**config.mk**
```make
export PLATFORM = ihp-sg13g2
export DESIGN_NAME = rob_commit_flat
export DESIGN_NICKNAME = d
export VERILOG_FILES = /design/src/rtl/rob_commit_pkg.sv /design/src/rtl/rob_commit_if.sv /design/src/rtl/rob_entry_array.sv /design/src/rtl/rob_commit.sv /design/src/flat_wrapper.sv
export SDC_FILE = /design/constraint.sdc
export NUM_CORES = 2
export LEC_CHECK = 0
export CORE_ASPECT_RATIO = 0.5
export CORE_UTILIZATION = 45
export CTS_CLUSTER_SIZE = 4
export DETAILED_ROUTE_END_ITERATION = 16
export DONT_BUFFER_PORTS = 1
export PLACE_DENSITY = 0.76
export SETUP_SLACK_MARGIN = 0.2
export SYNTH_ARGS = -nofsm -noshare
export SYNTH_HDL_FRONTEND = slang
export SYNTH_SLANG_ARGS = --single-unit
```
**constraint.sdc**
```tcl
create_clock -name CLK -period 2 [get_ports CLK]
set_input_delay 0 -clock CLK [delete_from_list [all_inputs] [get_ports CLK]]
set_output_delay 0 -clock CLK [all_outputs]
set_load 0.01 [all_outputs]
```
**src/rtl/rob_commit_pkg.sv**
```systemverilog
// Shared reorder-buffer definitions: geometry, pointer type and entry record layout.
// Used by issue, MEM and rob_commit so all stages agree on pointer encoding.
package rob_commit_pkg;

    localparam int unsigned ROB_DEPTH = 32;
    localparam int unsigned IDX_W     = $clog2(ROB_DEPTH);
    localparam int unsigned PTR_W     = IDX_W + 1;

    // Pointer = entry index plus one wrap bit to tell full from empty.
    typedef logic [PTR_W-1:0] rob_ptr_t;

    typedef struct packed {
        logic [4:0]  write_reg;
        logic        do_wb;
        logic [31:0] pc;
    } rob_alloc_t;

    typedef struct packed {
        logic [31:0] result;
        logic        taken_branch;
        logic [31:0] target_pc;
        logic        mem_hazard;
    } rob_cmpl_t;

    typedef struct packed {
        logic       busy;
        logic       done;
        rob_alloc_t alloc;
        rob_cmpl_t  cmpl;
    } rob_entry_t;

    function automatic rob_ptr_t ptr_inc(input rob_ptr_t p);
        return p + rob_ptr_t'(1'b1);
    endfunction

    function automatic logic ptr_full(input rob_ptr_t head, input rob_ptr_t tail);
        return (head[PTR_W-2:0] == tail[PTR_W-2:0]) && (head[PTR_W-1] != tail[PTR_W-1]);
    endfunction

endpackage

```
**src/rtl/rob_commit_if.sv**
```systemverilog
// Reorder-buffer bus: allocation, MEM/WB completion, register-file commit and flush.
// The pipeline drives through master; the ROB sits on slave.
interface rob_commit_if;
    import rob_commit_pkg::*;

    logic        alloc_valid;
    logic [4:0]  alloc_writeReg;
    logic        alloc_doWB;
    logic [31:0] alloc_PC;
    logic        alloc_ready;
    rob_ptr_t    alloc_ptr;

    logic        complete_valid;
    rob_ptr_t    complete_ptr;
    logic [31:0] complete_result;
    logic        complete_taken_branch;
    logic [31:0] complete_target_PC;
    logic        complete_mem_hazard;

    logic        commit_valid;
    logic [4:0]  commit_reg;
    logic [31:0] commit_data;
    logic        flush;
    logic [31:0] flush_PC;
    rob_ptr_t    count;

    modport master (
        output alloc_valid, alloc_writeReg, alloc_doWB, alloc_PC,
        input  alloc_ready, alloc_ptr,
        output complete_valid, complete_ptr, complete_result,
        output complete_taken_branch, complete_target_PC, complete_mem_hazard,
        input  commit_valid, commit_reg, commit_data, flush, flush_PC, count
    );

    modport slave (
        input  alloc_valid, alloc_writeReg, alloc_doWB, alloc_PC,
        output alloc_ready, alloc_ptr,
        input  complete_valid, complete_ptr, complete_result,
        input  complete_taken_branch, complete_target_PC, complete_mem_hazard,
        output commit_valid, commit_reg, commit_data, flush, flush_PC, count
    );

endinterface

```
**src/rtl/rob_entry_array.sv**
```systemverilog
// ROB entry storage: busy/done status with reset, payload RAM without reset.
// One alloc write port, one completion write port, one combinational read port at head.
module rob_entry_array
    import rob_commit_pkg::*;
#(
    parameter int unsigned DEPTH = ROB_DEPTH
) (
    input  logic                     CLK,
    input  logic                     RESET,
    input  logic                     alloc_we,
    input  logic [$clog2(DEPTH)-1:0] alloc_idx,
    input  rob_alloc_t               alloc_data,
    input  logic                     cmpl_we,
    input  logic [$clog2(DEPTH)-1:0] cmpl_idx,
    input  rob_cmpl_t                cmpl_data,
    input  logic                     retire_clr,
    input  logic                     flush_clr,
    input  logic [$clog2(DEPTH)-1:0] head_idx,
    output rob_entry_t               head_entry
);

    logic [DEPTH-1:0] busy_r;
    logic [DEPTH-1:0] done_r;
    rob_alloc_t       alloc_mem_r [DEPTH];
    rob_cmpl_t        cmpl_mem_r  [DEPTH];
    logic             cmpl_ok_s;

    // Completions aimed at free (squashed or never allocated) entries are dropped.
    assign cmpl_ok_s = cmpl_we && busy_r[cmpl_idx];

    // Entry status: allocate, complete, retire and squash.
    always_ff @(posedge CLK) begin
        if (RESET) begin
            busy_r <= '0;
            done_r <= '0;
        end else if (flush_clr) begin
            busy_r <= '0;
        end else begin
            if (alloc_we) begin
                busy_r[alloc_idx] <= 1'b1;
                done_r[alloc_idx] <= 1'b0;
            end
            if (cmpl_ok_s) begin
                done_r[cmpl_idx] <= 1'b1;
            end
            if (retire_clr) begin
                busy_r[head_idx] <= 1'b0;
            end
        end
    end

    // Payload storage; contents are meaningless while busy is clear.
    always_ff @(posedge CLK) begin
        if (alloc_we) begin
            alloc_mem_r[alloc_idx] <= alloc_data;
        end
        if (cmpl_ok_s) begin
            cmpl_mem_r[cmpl_idx] <= cmpl_data;
        end
    end

    // Head read port.
    always_comb begin
        head_entry       = '0;
        head_entry.busy  = busy_r[head_idx];
        head_entry.done  = done_r[head_idx];
        head_entry.alloc = alloc_mem_r[head_idx];
        head_entry.cmpl  = cmpl_mem_r[head_idx];
    end

endmodule

```
**src/rtl/rob_commit.sv**
```systemverilog
// Reorder buffer with in-order single-entry retirement, registered commit port
// and flush on taken branch or memory hazard at the head.
module rob_commit
    import rob_commit_pkg::*;
#(
    parameter int unsigned DEPTH = ROB_DEPTH
) (
    input  logic         CLK,
    input  logic         RESET,
    input  logic         FREEZE,
    rob_commit_if.slave  rob
);

    localparam int unsigned IW = $clog2(DEPTH);

    rob_ptr_t    head_r;
    rob_ptr_t    tail_r;
    rob_ptr_t    count_r;
    logic        commit_valid_r;
    logic [4:0]  commit_reg_r;
    logic [31:0] commit_data_r;
    logic        flush_r;
    logic [31:0] flush_pc_r;

    rob_entry_t  head_entry_s;
    rob_alloc_t  alloc_data_s;
    rob_cmpl_t   in_cmpl_s;
    rob_cmpl_t   head_cmpl_s;
    logic        full_s;
    logic        alloc_ready_s;
    logic        alloc_fire_s;
    logic        cmpl_hit_head_s;
    logic        retire_s;
    logic        retire_flush_s;
    logic        retire_wb_s;
    logic        alloc_we_s;
    logic        cmpl_we_s;

    // Retire decision; full is taken from pre-retire pointers so a freed slot is not reused this cycle.
    always_comb begin
        alloc_data_s              = '0;
        alloc_data_s.write_reg    = rob.alloc_writeReg;
        alloc_data_s.do_wb        = rob.alloc_doWB;
        alloc_data_s.pc           = rob.alloc_PC;
        in_cmpl_s                 = '0;
        in_cmpl_s.result          = rob.complete_result;
        in_cmpl_s.taken_branch    = rob.complete_taken_branch;
        in_cmpl_s.target_pc       = rob.complete_target_PC;
        in_cmpl_s.mem_hazard      = rob.complete_mem_hazard;

        full_s          = ptr_full(head_r, tail_r);
        alloc_ready_s   = !full_s && !FREEZE;
        alloc_fire_s    = rob.alloc_valid && alloc_ready_s;
        cmpl_hit_head_s = rob.complete_valid && (rob.complete_ptr == head_r);

        if (cmpl_hit_head_s) begin
            head_cmpl_s = in_cmpl_s;
        end else begin
            head_cmpl_s = head_entry_s.cmpl;
        end

        retire_s       = !FREEZE && head_entry_s.busy && (head_entry_s.done || cmpl_hit_head_s);
        retire_flush_s = retire_s && (head_cmpl_s.mem_hazard || head_cmpl_s.taken_branch);
        retire_wb_s    = retire_s && head_entry_s.alloc.do_wb && !head_cmpl_s.mem_hazard;
        alloc_we_s     = alloc_fire_s && !retire_flush_s;
        cmpl_we_s      = rob.complete_valid && !FREEZE && !retire_flush_s;
    end

    rob_entry_array #(.DEPTH(DEPTH)) u_entries (
        .CLK        (CLK),
        .RESET      (RESET),
        .alloc_we   (alloc_we_s),
        .alloc_idx  (tail_r[IW-1:0]),
        .alloc_data (alloc_data_s),
        .cmpl_we    (cmpl_we_s),
        .cmpl_idx   (rob.complete_ptr[IW-1:0]),
        .cmpl_data  (in_cmpl_s),
        .retire_clr (retire_s),
        .flush_clr  (retire_flush_s),
        .head_idx   (head_r[IW-1:0]),
        .head_entry (head_entry_s)
    );

    // Head/tail pointers and occupancy; a flush leaves the ROB empty just past the retired entry.
    always_ff @(posedge CLK) begin
        if (RESET) begin
            head_r  <= '0;
            tail_r  <= '0;
            count_r <= '0;
        end else begin
            if (retire_s) begin
                head_r <= ptr_inc(head_r);
            end
            if (retire_flush_s) begin
                tail_r  <= ptr_inc(head_r);
                count_r <= '0;
            end else begin
                if (alloc_fire_s) begin
                    tail_r <= ptr_inc(tail_r);
                end
                case ({alloc_fire_s, retire_s})
                    2'b10:   count_r <= count_r + rob_ptr_t'(1'b1);
                    2'b01:   count_r <= count_r - rob_ptr_t'(1'b1);
                    default: count_r <= count_r;
                endcase
            end
        end
    end

    // Registered commit and flush ports, valid the cycle after the retire edge.
    always_ff @(posedge CLK) begin
        if (RESET) begin
            commit_valid_r <= 1'b0;
            commit_reg_r   <= 5'd0;
            commit_data_r  <= 32'd0;
            flush_r        <= 1'b0;
            flush_pc_r     <= 32'd0;
        end else begin
            commit_valid_r <= retire_wb_s;
            flush_r        <= retire_flush_s;
            if (retire_wb_s) begin
                commit_reg_r  <= head_entry_s.alloc.write_reg;
                commit_data_r <= head_cmpl_s.result;
            end
            if (retire_flush_s) begin
                flush_pc_r <= head_cmpl_s.mem_hazard ? head_entry_s.alloc.pc : head_cmpl_s.target_pc;
            end
        end
    end

    assign rob.alloc_ready  = alloc_ready_s;
    assign rob.alloc_ptr    = tail_r;
    assign rob.commit_valid = commit_valid_r;
    assign rob.commit_reg   = commit_reg_r;
    assign rob.commit_data  = commit_data_r;
    assign rob.flush        = flush_r;
    assign rob.flush_PC     = flush_pc_r;
    assign rob.count        = count_r;

endmodule

```
**src/flat_wrapper.sv**
```systemverilog
// flat-port wrapper written by rule: the top's interface ports become plain ports
module rob_commit_flat import rob_commit_pkg::*;
#(
    parameter int unsigned DEPTH = ROB_DEPTH
)
  (CLK, RESET, FREEZE, rob_alloc_valid, rob_alloc_writeReg, rob_alloc_doWB, rob_alloc_PC, rob_alloc_ready, rob_alloc_ptr, rob_complete_valid, rob_complete_ptr, rob_complete_result, rob_complete_taken_branch, rob_complete_target_PC, rob_complete_mem_hazard, rob_commit_valid, rob_commit_reg, rob_commit_data, rob_flush, rob_flush_PC, rob_count);
  rob_commit_if rob_i ();
  input  logic CLK;
  input  logic RESET;
  input  logic FREEZE;
  input wire logic [$bits(rob_i.alloc_valid)-1:0] rob_alloc_valid;
  input wire logic [$bits(rob_i.alloc_writeReg)-1:0] rob_alloc_writeReg;
  input wire logic [$bits(rob_i.alloc_doWB)-1:0] rob_alloc_doWB;
  input wire logic [$bits(rob_i.alloc_PC)-1:0] rob_alloc_PC;
  output wire logic [$bits(rob_i.alloc_ready)-1:0] rob_alloc_ready;
  output wire logic [$bits(rob_i.alloc_ptr)-1:0] rob_alloc_ptr;
  input wire logic [$bits(rob_i.complete_valid)-1:0] rob_complete_valid;
  input wire logic [$bits(rob_i.complete_ptr)-1:0] rob_complete_ptr;
  input wire logic [$bits(rob_i.complete_result)-1:0] rob_complete_result;
  input wire logic [$bits(rob_i.complete_taken_branch)-1:0] rob_complete_taken_branch;
  input wire logic [$bits(rob_i.complete_target_PC)-1:0] rob_complete_target_PC;
  input wire logic [$bits(rob_i.complete_mem_hazard)-1:0] rob_complete_mem_hazard;
  output wire logic [$bits(rob_i.commit_valid)-1:0] rob_commit_valid;
  output wire logic [$bits(rob_i.commit_reg)-1:0] rob_commit_reg;
  output wire logic [$bits(rob_i.commit_data)-1:0] rob_commit_data;
  output wire logic [$bits(rob_i.flush)-1:0] rob_flush;
  output wire logic [$bits(rob_i.flush_PC)-1:0] rob_flush_PC;
  output wire logic [$bits(rob_i.count)-1:0] rob_count;
  assign rob_i.alloc_valid = rob_alloc_valid;
  assign rob_i.alloc_writeReg = rob_alloc_writeReg;
  assign rob_i.alloc_doWB = rob_alloc_doWB;
  assign rob_i.alloc_PC = rob_alloc_PC;
  assign rob_alloc_ready = rob_i.alloc_ready;
  assign rob_alloc_ptr = rob_i.alloc_ptr;
  assign rob_i.complete_valid = rob_complete_valid;
  assign rob_i.complete_ptr = rob_complete_ptr;
  assign rob_i.complete_result = rob_complete_result;
  assign rob_i.complete_taken_branch = rob_complete_taken_branch;
  assign rob_i.complete_target_PC = rob_complete_target_PC;
  assign rob_i.complete_mem_hazard = rob_complete_mem_hazard;
  assign rob_commit_valid = rob_i.commit_valid;
  assign rob_commit_reg = rob_i.commit_reg;
  assign rob_commit_data = rob_i.commit_data;
  assign rob_flush = rob_i.flush;
  assign rob_flush_PC = rob_i.flush_PC;
  assign rob_count = rob_i.count;
  rob_commit #(.DEPTH(DEPTH)) u_core (.CLK(CLK), .RESET(RESET), .FREEZE(FREEZE), .rob(rob_i));
endmodule
```
[After elaboration in Yosys (flattened, before gate mapping)]
Memory sizes are Yosys's and may differ from the RTL's. A register that Yosys moved wholly into a read port is not among the register bits.
Index checks and enable logic that the tools add are counted.
Cells by class
  reductions and logical operators: 25
  add/subtract/negate cells: 4
  magnitude comparators: 6
  multiplexer cells: 33
  bitwise operators: 6
  equal/unequal tests: 5
Operator list (count)
  $mux 32: 9
  $mux 66: 1
  $and 32x32->32: 2
  $not 32->32: 2
  $or 32x32->32: 2
  $mux 5: 4
  $add 6x1->6 const B: 3
  $lt 5x6->1 const B: 3
  $logic_and 1x1->1: 16
  $bmux 1 s5: 3
  $demux 1 s5: 3
  $ge 5x1->1 const B: 3
  $mux 6: 2
  $pmux 6 s2: 1
  $mux 1: 10
  $eq 6x6->1: 1
  $sub 6x1->6 const B: 1
  $eq 5x5->1: 1
  $logic_not 1->1: 4
  $reduce_bool 2->1: 2
  $eq 2x1->1 const B: 1
  $eq 2x2->1 const B: 1
  $logic_or 1x1->1: 2
  $reduce_or 2->1: 1
  $ne 1x1->1: 1
Word-level totals
  bits in writable memories: 3328
  register bits after elaboration: 153
  logic and storage cells: 91
  memories kept: 2
  bits of input ports: 115
Memory list
  u_core.u_entries.cmpl_mem_r: words 32, bits a word 66, rd ports 1, clocked after Yosys merged registers in 1, write ports 1, line rob_entry_array.sv:25  | rob_cmpl_t cmpl_mem_r [DEPTH];
  u_core.u_entries.alloc_mem_r: words 32, bits a word 38, rd ports 1, clocked after Yosys merged registers in 1, write ports 1, line rob_entry_array.sv:24  | rob_alloc_t alloc_mem_r [DEPTH];

[Logic depth before layout (Yosys ltp)]
  depth after elaboration: 12
  depth in mapped cells: 18
  depth with buffers taken out: 8

[Cells and area by module]
From an unflattened synthesis, not the netlist that was laid out.
Second synthesis, totals
  cell total of the unflattened synthesis: 10269
  area total of the unflattened synthesis: 294025.6 um^2
By module, submodules not included
  rob_entry_array: instances 1, sequential area each 166170.0 um^2, area each 284608.9 um^2, cells an instance 9686
  rob_commit: instances 1, sequential area each 4360.0 um^2, area each 9416.7 um^2, cells an instance 583

[Least setup slack after synthesis]
OpenSTA, ideal clock, no wires.
  kind: register -> register
  start point: reg u_core.head_r[1]
  end point: mem u_core.u_entries.cmpl_mem_r[19][33] (netlist bit)
  buffers on the path: 9
  clock period less this slack: 2.010 ns
  setup time: 0.122 ns
  arrival: 1.888 ns
  data required time: 1.878 ns
  setup slack: -0.010 ns
  cell stages (with the launch flop): 18
  cells stage by stage: dfrbpq_1 -> buf_16 -> buf_8 -> mux4_1 -> mux4_1 -> nand2b_1 -> nand4_1 -> buf_8 -> nand2_2 -> buf_8 -> a21o_2 -> buf_16 -> buf_16 -> and3_2 -> buf_4 -> buf_16 -> buf_16 -> mux2_1
On the way
  longest elaborated chain between the ends: 10
Ends and longest elaborated chain
  start, declared: line rob_commit.sv:16  | rob_ptr_t head_r;
  start signal, assigned: line rob_commit.sv:92  | head_r <= ptr_inc(head_r);
  $bmux 1 s5, or another cell as far along: line rob_entry_array.sv:65  | head_entry.busy = busy_r[head_idx];
  $mux 1 (implied by the code), or another cell as far along: line rob_entry_array.sv:65
  $logic_and 1x1->1, or another cell as far along: line rob_commit.sv:62  | retire_s = !FREEZE && head_entry_s.busy && (head_entry_s.done || cmpl_hit_head_s);
  $logic_and 1x1->1 or $logic_or 1x1->1 (tied branches): line rob_commit.sv:62, rob_commit.sv:63
  $logic_and 1x1->1 (*): line rob_commit.sv:63  | retire_flush_s = retire_s && (head_cmpl_s.mem_hazard || head_cmpl_s.taken_branch);
  $logic_not 1->1 (*): line rob_commit.sv:66  | cmpl_we_s = rob.complete_valid && !FREEZE && !retire_flush_s;
  $logic_and 1x1->1 (*): line rob_commit.sv:66
  $logic_and 1x1->1 (*): line rob_entry_array.sv:29  | assign cmpl_ok_s = cmpl_we && busy_r[cmpl_idx];
  $mux 1 (*): line rob_entry_array.sv:57  | if (cmpl_ok_s) begin
  $mux 1 (implied by the code) (*): line rob_entry_array.sv:58  | cmpl_mem_r[cmpl_idx] <= cmpl_data;
  end, declared: line rob_entry_array.sv:25
Mark *: on every way between the ends. The rest lies on a longest branch, timed or not. The select of a mux whose other input is x is not followed.

==> flow_summary_export.csv <==
group,metric,value,unit
placement,dpl-instance-area,0.333,mm2
logic_synthesis,netlist.top_cell.by_area,"dfrbpq_1",
run_status,outcome,"complete, but fails checks",
routing,wl,714000,um
final_layout,area_growth,32.3,%
die,die_h,612,um
die,core,0.662,mm2
sta,whs,0.222,ns
global_routing,grt_pass1_wl,979000,um
final_layout,fin_area,0.396,mm2
cts,cts_sinks,3486,
logic_synthesis,synthFlopType,"dfrbpq_1",
run,drv_cap,0,
critical_path,cp-start-kind,"register",
die,std_cell_rows,152,
global_routing,grt.total_usage,11.6,%
sta,setup_ws,-0.629,ns
logic_synthesis,synth_top_area_share,57.1,%
critical_path,critPathMaxStageDelay,0.63,ns
cts,clk_path_buf_depth,4,
die,well_tap_count,0,
min_path,hold_path.class,"in2reg",
sta,timing.fmax,0.380,GHz
run_status,violations,"max-fanout violations, negative setup slack",
final_layout,post-route-util,59.8,%
critical_path,crit_family,"simple AND/OR/NAND/NOR gates",
global_routing,antenna_found_initial,21,
power,cellPowerDensity,516,mW/mm2
routing,drt-initial-drc-count,7480,
critical_path,required,2.41,ns
logic_synthesis,syn_avg_cell_area,26.6,um2
cts,numCtsBuffers,1009,
sta,setup_viol_count_final,3486,
global_routing,grt_start_max_net_pins,125,
critical_path,crit_buf_inv,8,
sta,drv_fanout,10,
critical_path,reg2reg_slack,-0.63,ns
sta,period_needed,2.63,ns
routing,vias,111000,
final_layout,reg.largest.list,"u_core.u_entries.cmpl_mem_r x2112, u_core.u_entries.alloc_mem_r x1216",
critical_path,cp-end-kind,"register",
die,die-width,1190,um
global_routing,grt_pass1_vias,113000,
sta,final_max_slew_viol_count,0,
logic_synthesis,synth.distinct_cells,41,
routing,ant_nets,0,
final_layout,nets,17300,
power,ir_worst_vdd,18400,uV
critical_path,cpMaxStageDelayCell,"nand4_1",
die,num_io_pins,199,
sta,slew_headroom,67.5,%
placement,dp_hpwl,469000,um
placement,gp_congestion,0.472,
min_path,min_from,"rob_alloc_PC[19]",
sta,min_period_over_period,131,%
logic_synthesis,yosysWarnings,1,
logic_synthesis,synthTopCellsByArea,"dfrbpq_1 (57%), mux2_1 (20%), mux4_1 (8.8%)",
logic_synthesis,yosys_register_bits,3486,
sta,tns,-1244.22,ns
final_layout,largest_reg_flops,2112,
critical_path,cp.arrival,3.04,ns
power,p_leak,20700,nW
cts,clk_pin_slew,0.02,ns
critical_path,crit_type,"reg2reg",
final_layout,largest_register,"u_core.u_entries.cmpl_mem_r",
sta,fin_skew,0.0461,ns
routing,avgViaCountPerCell,6.46,
logic_synthesis,syn-cell-area,0.299,mm2
logic_synthesis,synth_cells,11300,
cts,cts_tree,"done",
final_layout,drive_gt1_share,14.0,%
sta,hold_viol_final,0,
cts,clk_latency,0.55,ns
critical_path,crit_fanout,6,
placement,portBuffers,0,
routing,drc_errors,0,
cts,htree_levels,7,
routing,post_drt_wl_per_cell,41.4,um
sta,tightest_slew,0.814,ns
global_routing,overflow,0,
routing,dr.pass1.iters,6,
sta,rsz0062_at_grt,"yes",
die,dieArea,0.727,mm2
die,initial_core_util,45.2,%
critical_path,path_cells,"buf_4, mux2_1, o21ai_1, nor4_2, buf_2, nor4_2, buf_1, a22oi_1, buf_8, buf_16, buf_16, buf_8, nand4_1, buf_4, nand3_1, a21oi_1",
logic_synthesis,ys_seq_area_share,57.1,%
cts,cts_root_buf,"buf_16",
[placed cells by master (no fill, tap or decap), types with 177 or more instances in the layout]
| cell | Yosys | final |
|---|---|---|
| and2_1 | 183 | 182 |
| buf_1 | 585 | 1330 |
| a22oi_1 | 376 | 376 |
| buf_8 | 196 | 407 |
| buf_2 | 306 | 365 |
| mux2_1 | 3351 | 3351 |
| a21oi_1 | 411 | 392 |
| mux4_1 | 694 | 694 |
| nand2b_1 | 228 | 228 |
| dfrbpq_1 | 3486 | 3477 |
| dlygate4sd3_1 | 0 | 177 |
| tiehi | 1 | 3486 |
| buf_4 | 173 | 224 |
| buf_16 | 97 | 1346 |
| o21ai_1 | 296 | 296 |
| nand2_1 | 238 | 235 |
[cell type report]
| class | count | area, um2 |
|---|---|---|
| flip-flops and latches | 3486 | 171000 |
| repair buffers | 2811 | 42900 |
| fillers | 28500 | 266000 |
| tie cells | 3486 | 25300 |
| clock buffers | 1038 | 46900 |
| multi-input cells | 6371 | 110000 |
| clock inverters | 1 | 7.26 |
| inverters | 50 | 274 |
| diodes | 9 | 49.0 |
[synth_stat cells (123+ instances only)]
library cell  number
buf_1            585
buf_2            306
nand2_1          238
buf_8            196
buf_4            173
a22oi_1          376
and2_1           183
mux2_1          3351
a21oi_1          411
mux4_1           694
nand3_1          123
nand2b_1         228
o21ai_1          296
dfrbpq_1        3486
[what timing repair did]
action,in CTS,in global routing
endpoints found under the setup margin,3487,3487
pin swaps,29,15
cloned,0,0
hold endpoints to repair,3486,291
gates resized for setup,462,163
hold buffers,117,63
setup buffers,143,68
[final timing paths]
check                                         endpoint  cells after the start
setup / recovery                u_core.rob.flush_PC[1]                     16
hold / removal    u_core.u_entries.alloc_mem_r[27][19]                      3
setup reg to reg                u_core.rob.flush_PC[1]                     16
hold reg to reg             u_core.u_entries.done_r[2]                      2
[worst min-delay path, stage by stage]
cell           delay, ns
dlygate4sd3_1       0.42
buf_1               0.15
mux2_1              0.14
[per-layer routing]
layer | GRT usage [%] | share of wire [%] | wire length [um] | vias up
Metal5 | 0.0229 | 0.15 | 1080 | -
Metal4 | 0.647 | 4.8 | 34600 | 65
Metal3 | 18.7 | 44 | 313000 | 3826
Metal2 | 27.7 | 51 | 365000 | 54100
Metal1 | - | - | - | 53400
[cells by family (layout without fill, tap and decap cells)]
logic type / Yosys count / after routing / share of synthesized area, %
other: 1 / 3495 / 0.00243
XOR/XNOR: 31 / 31 / 0.150
buffers and inverters: 1407 / 3900 / 6.29
multiplexers: 4045 / 4045 / 29.2
AO/OA/AOI/OAI: 1190 / 1190 / 4.02
AND/OR/NAND/NOR: 1105 / 1105 / 3.32
flip-flops: 3486 / 3486 / 57.1
[report_power, final]
part	switching, mW	internal (mW)
clock network	28.6	74.6
logic	2.56	1.76
registers	0.491	96.3
[per-stage QoR]
step	power [mW]	cells	setup slack, ns
finish	204	17300	-0.629
global route	207	17200	-0.703
CTS	203	16600	-0.549
detailed placement	100	15300	-0.912
global placement	100	15300	-0.993
floorplan	99.9	14800	0.0597
Power figures use the tool's default switching activity.
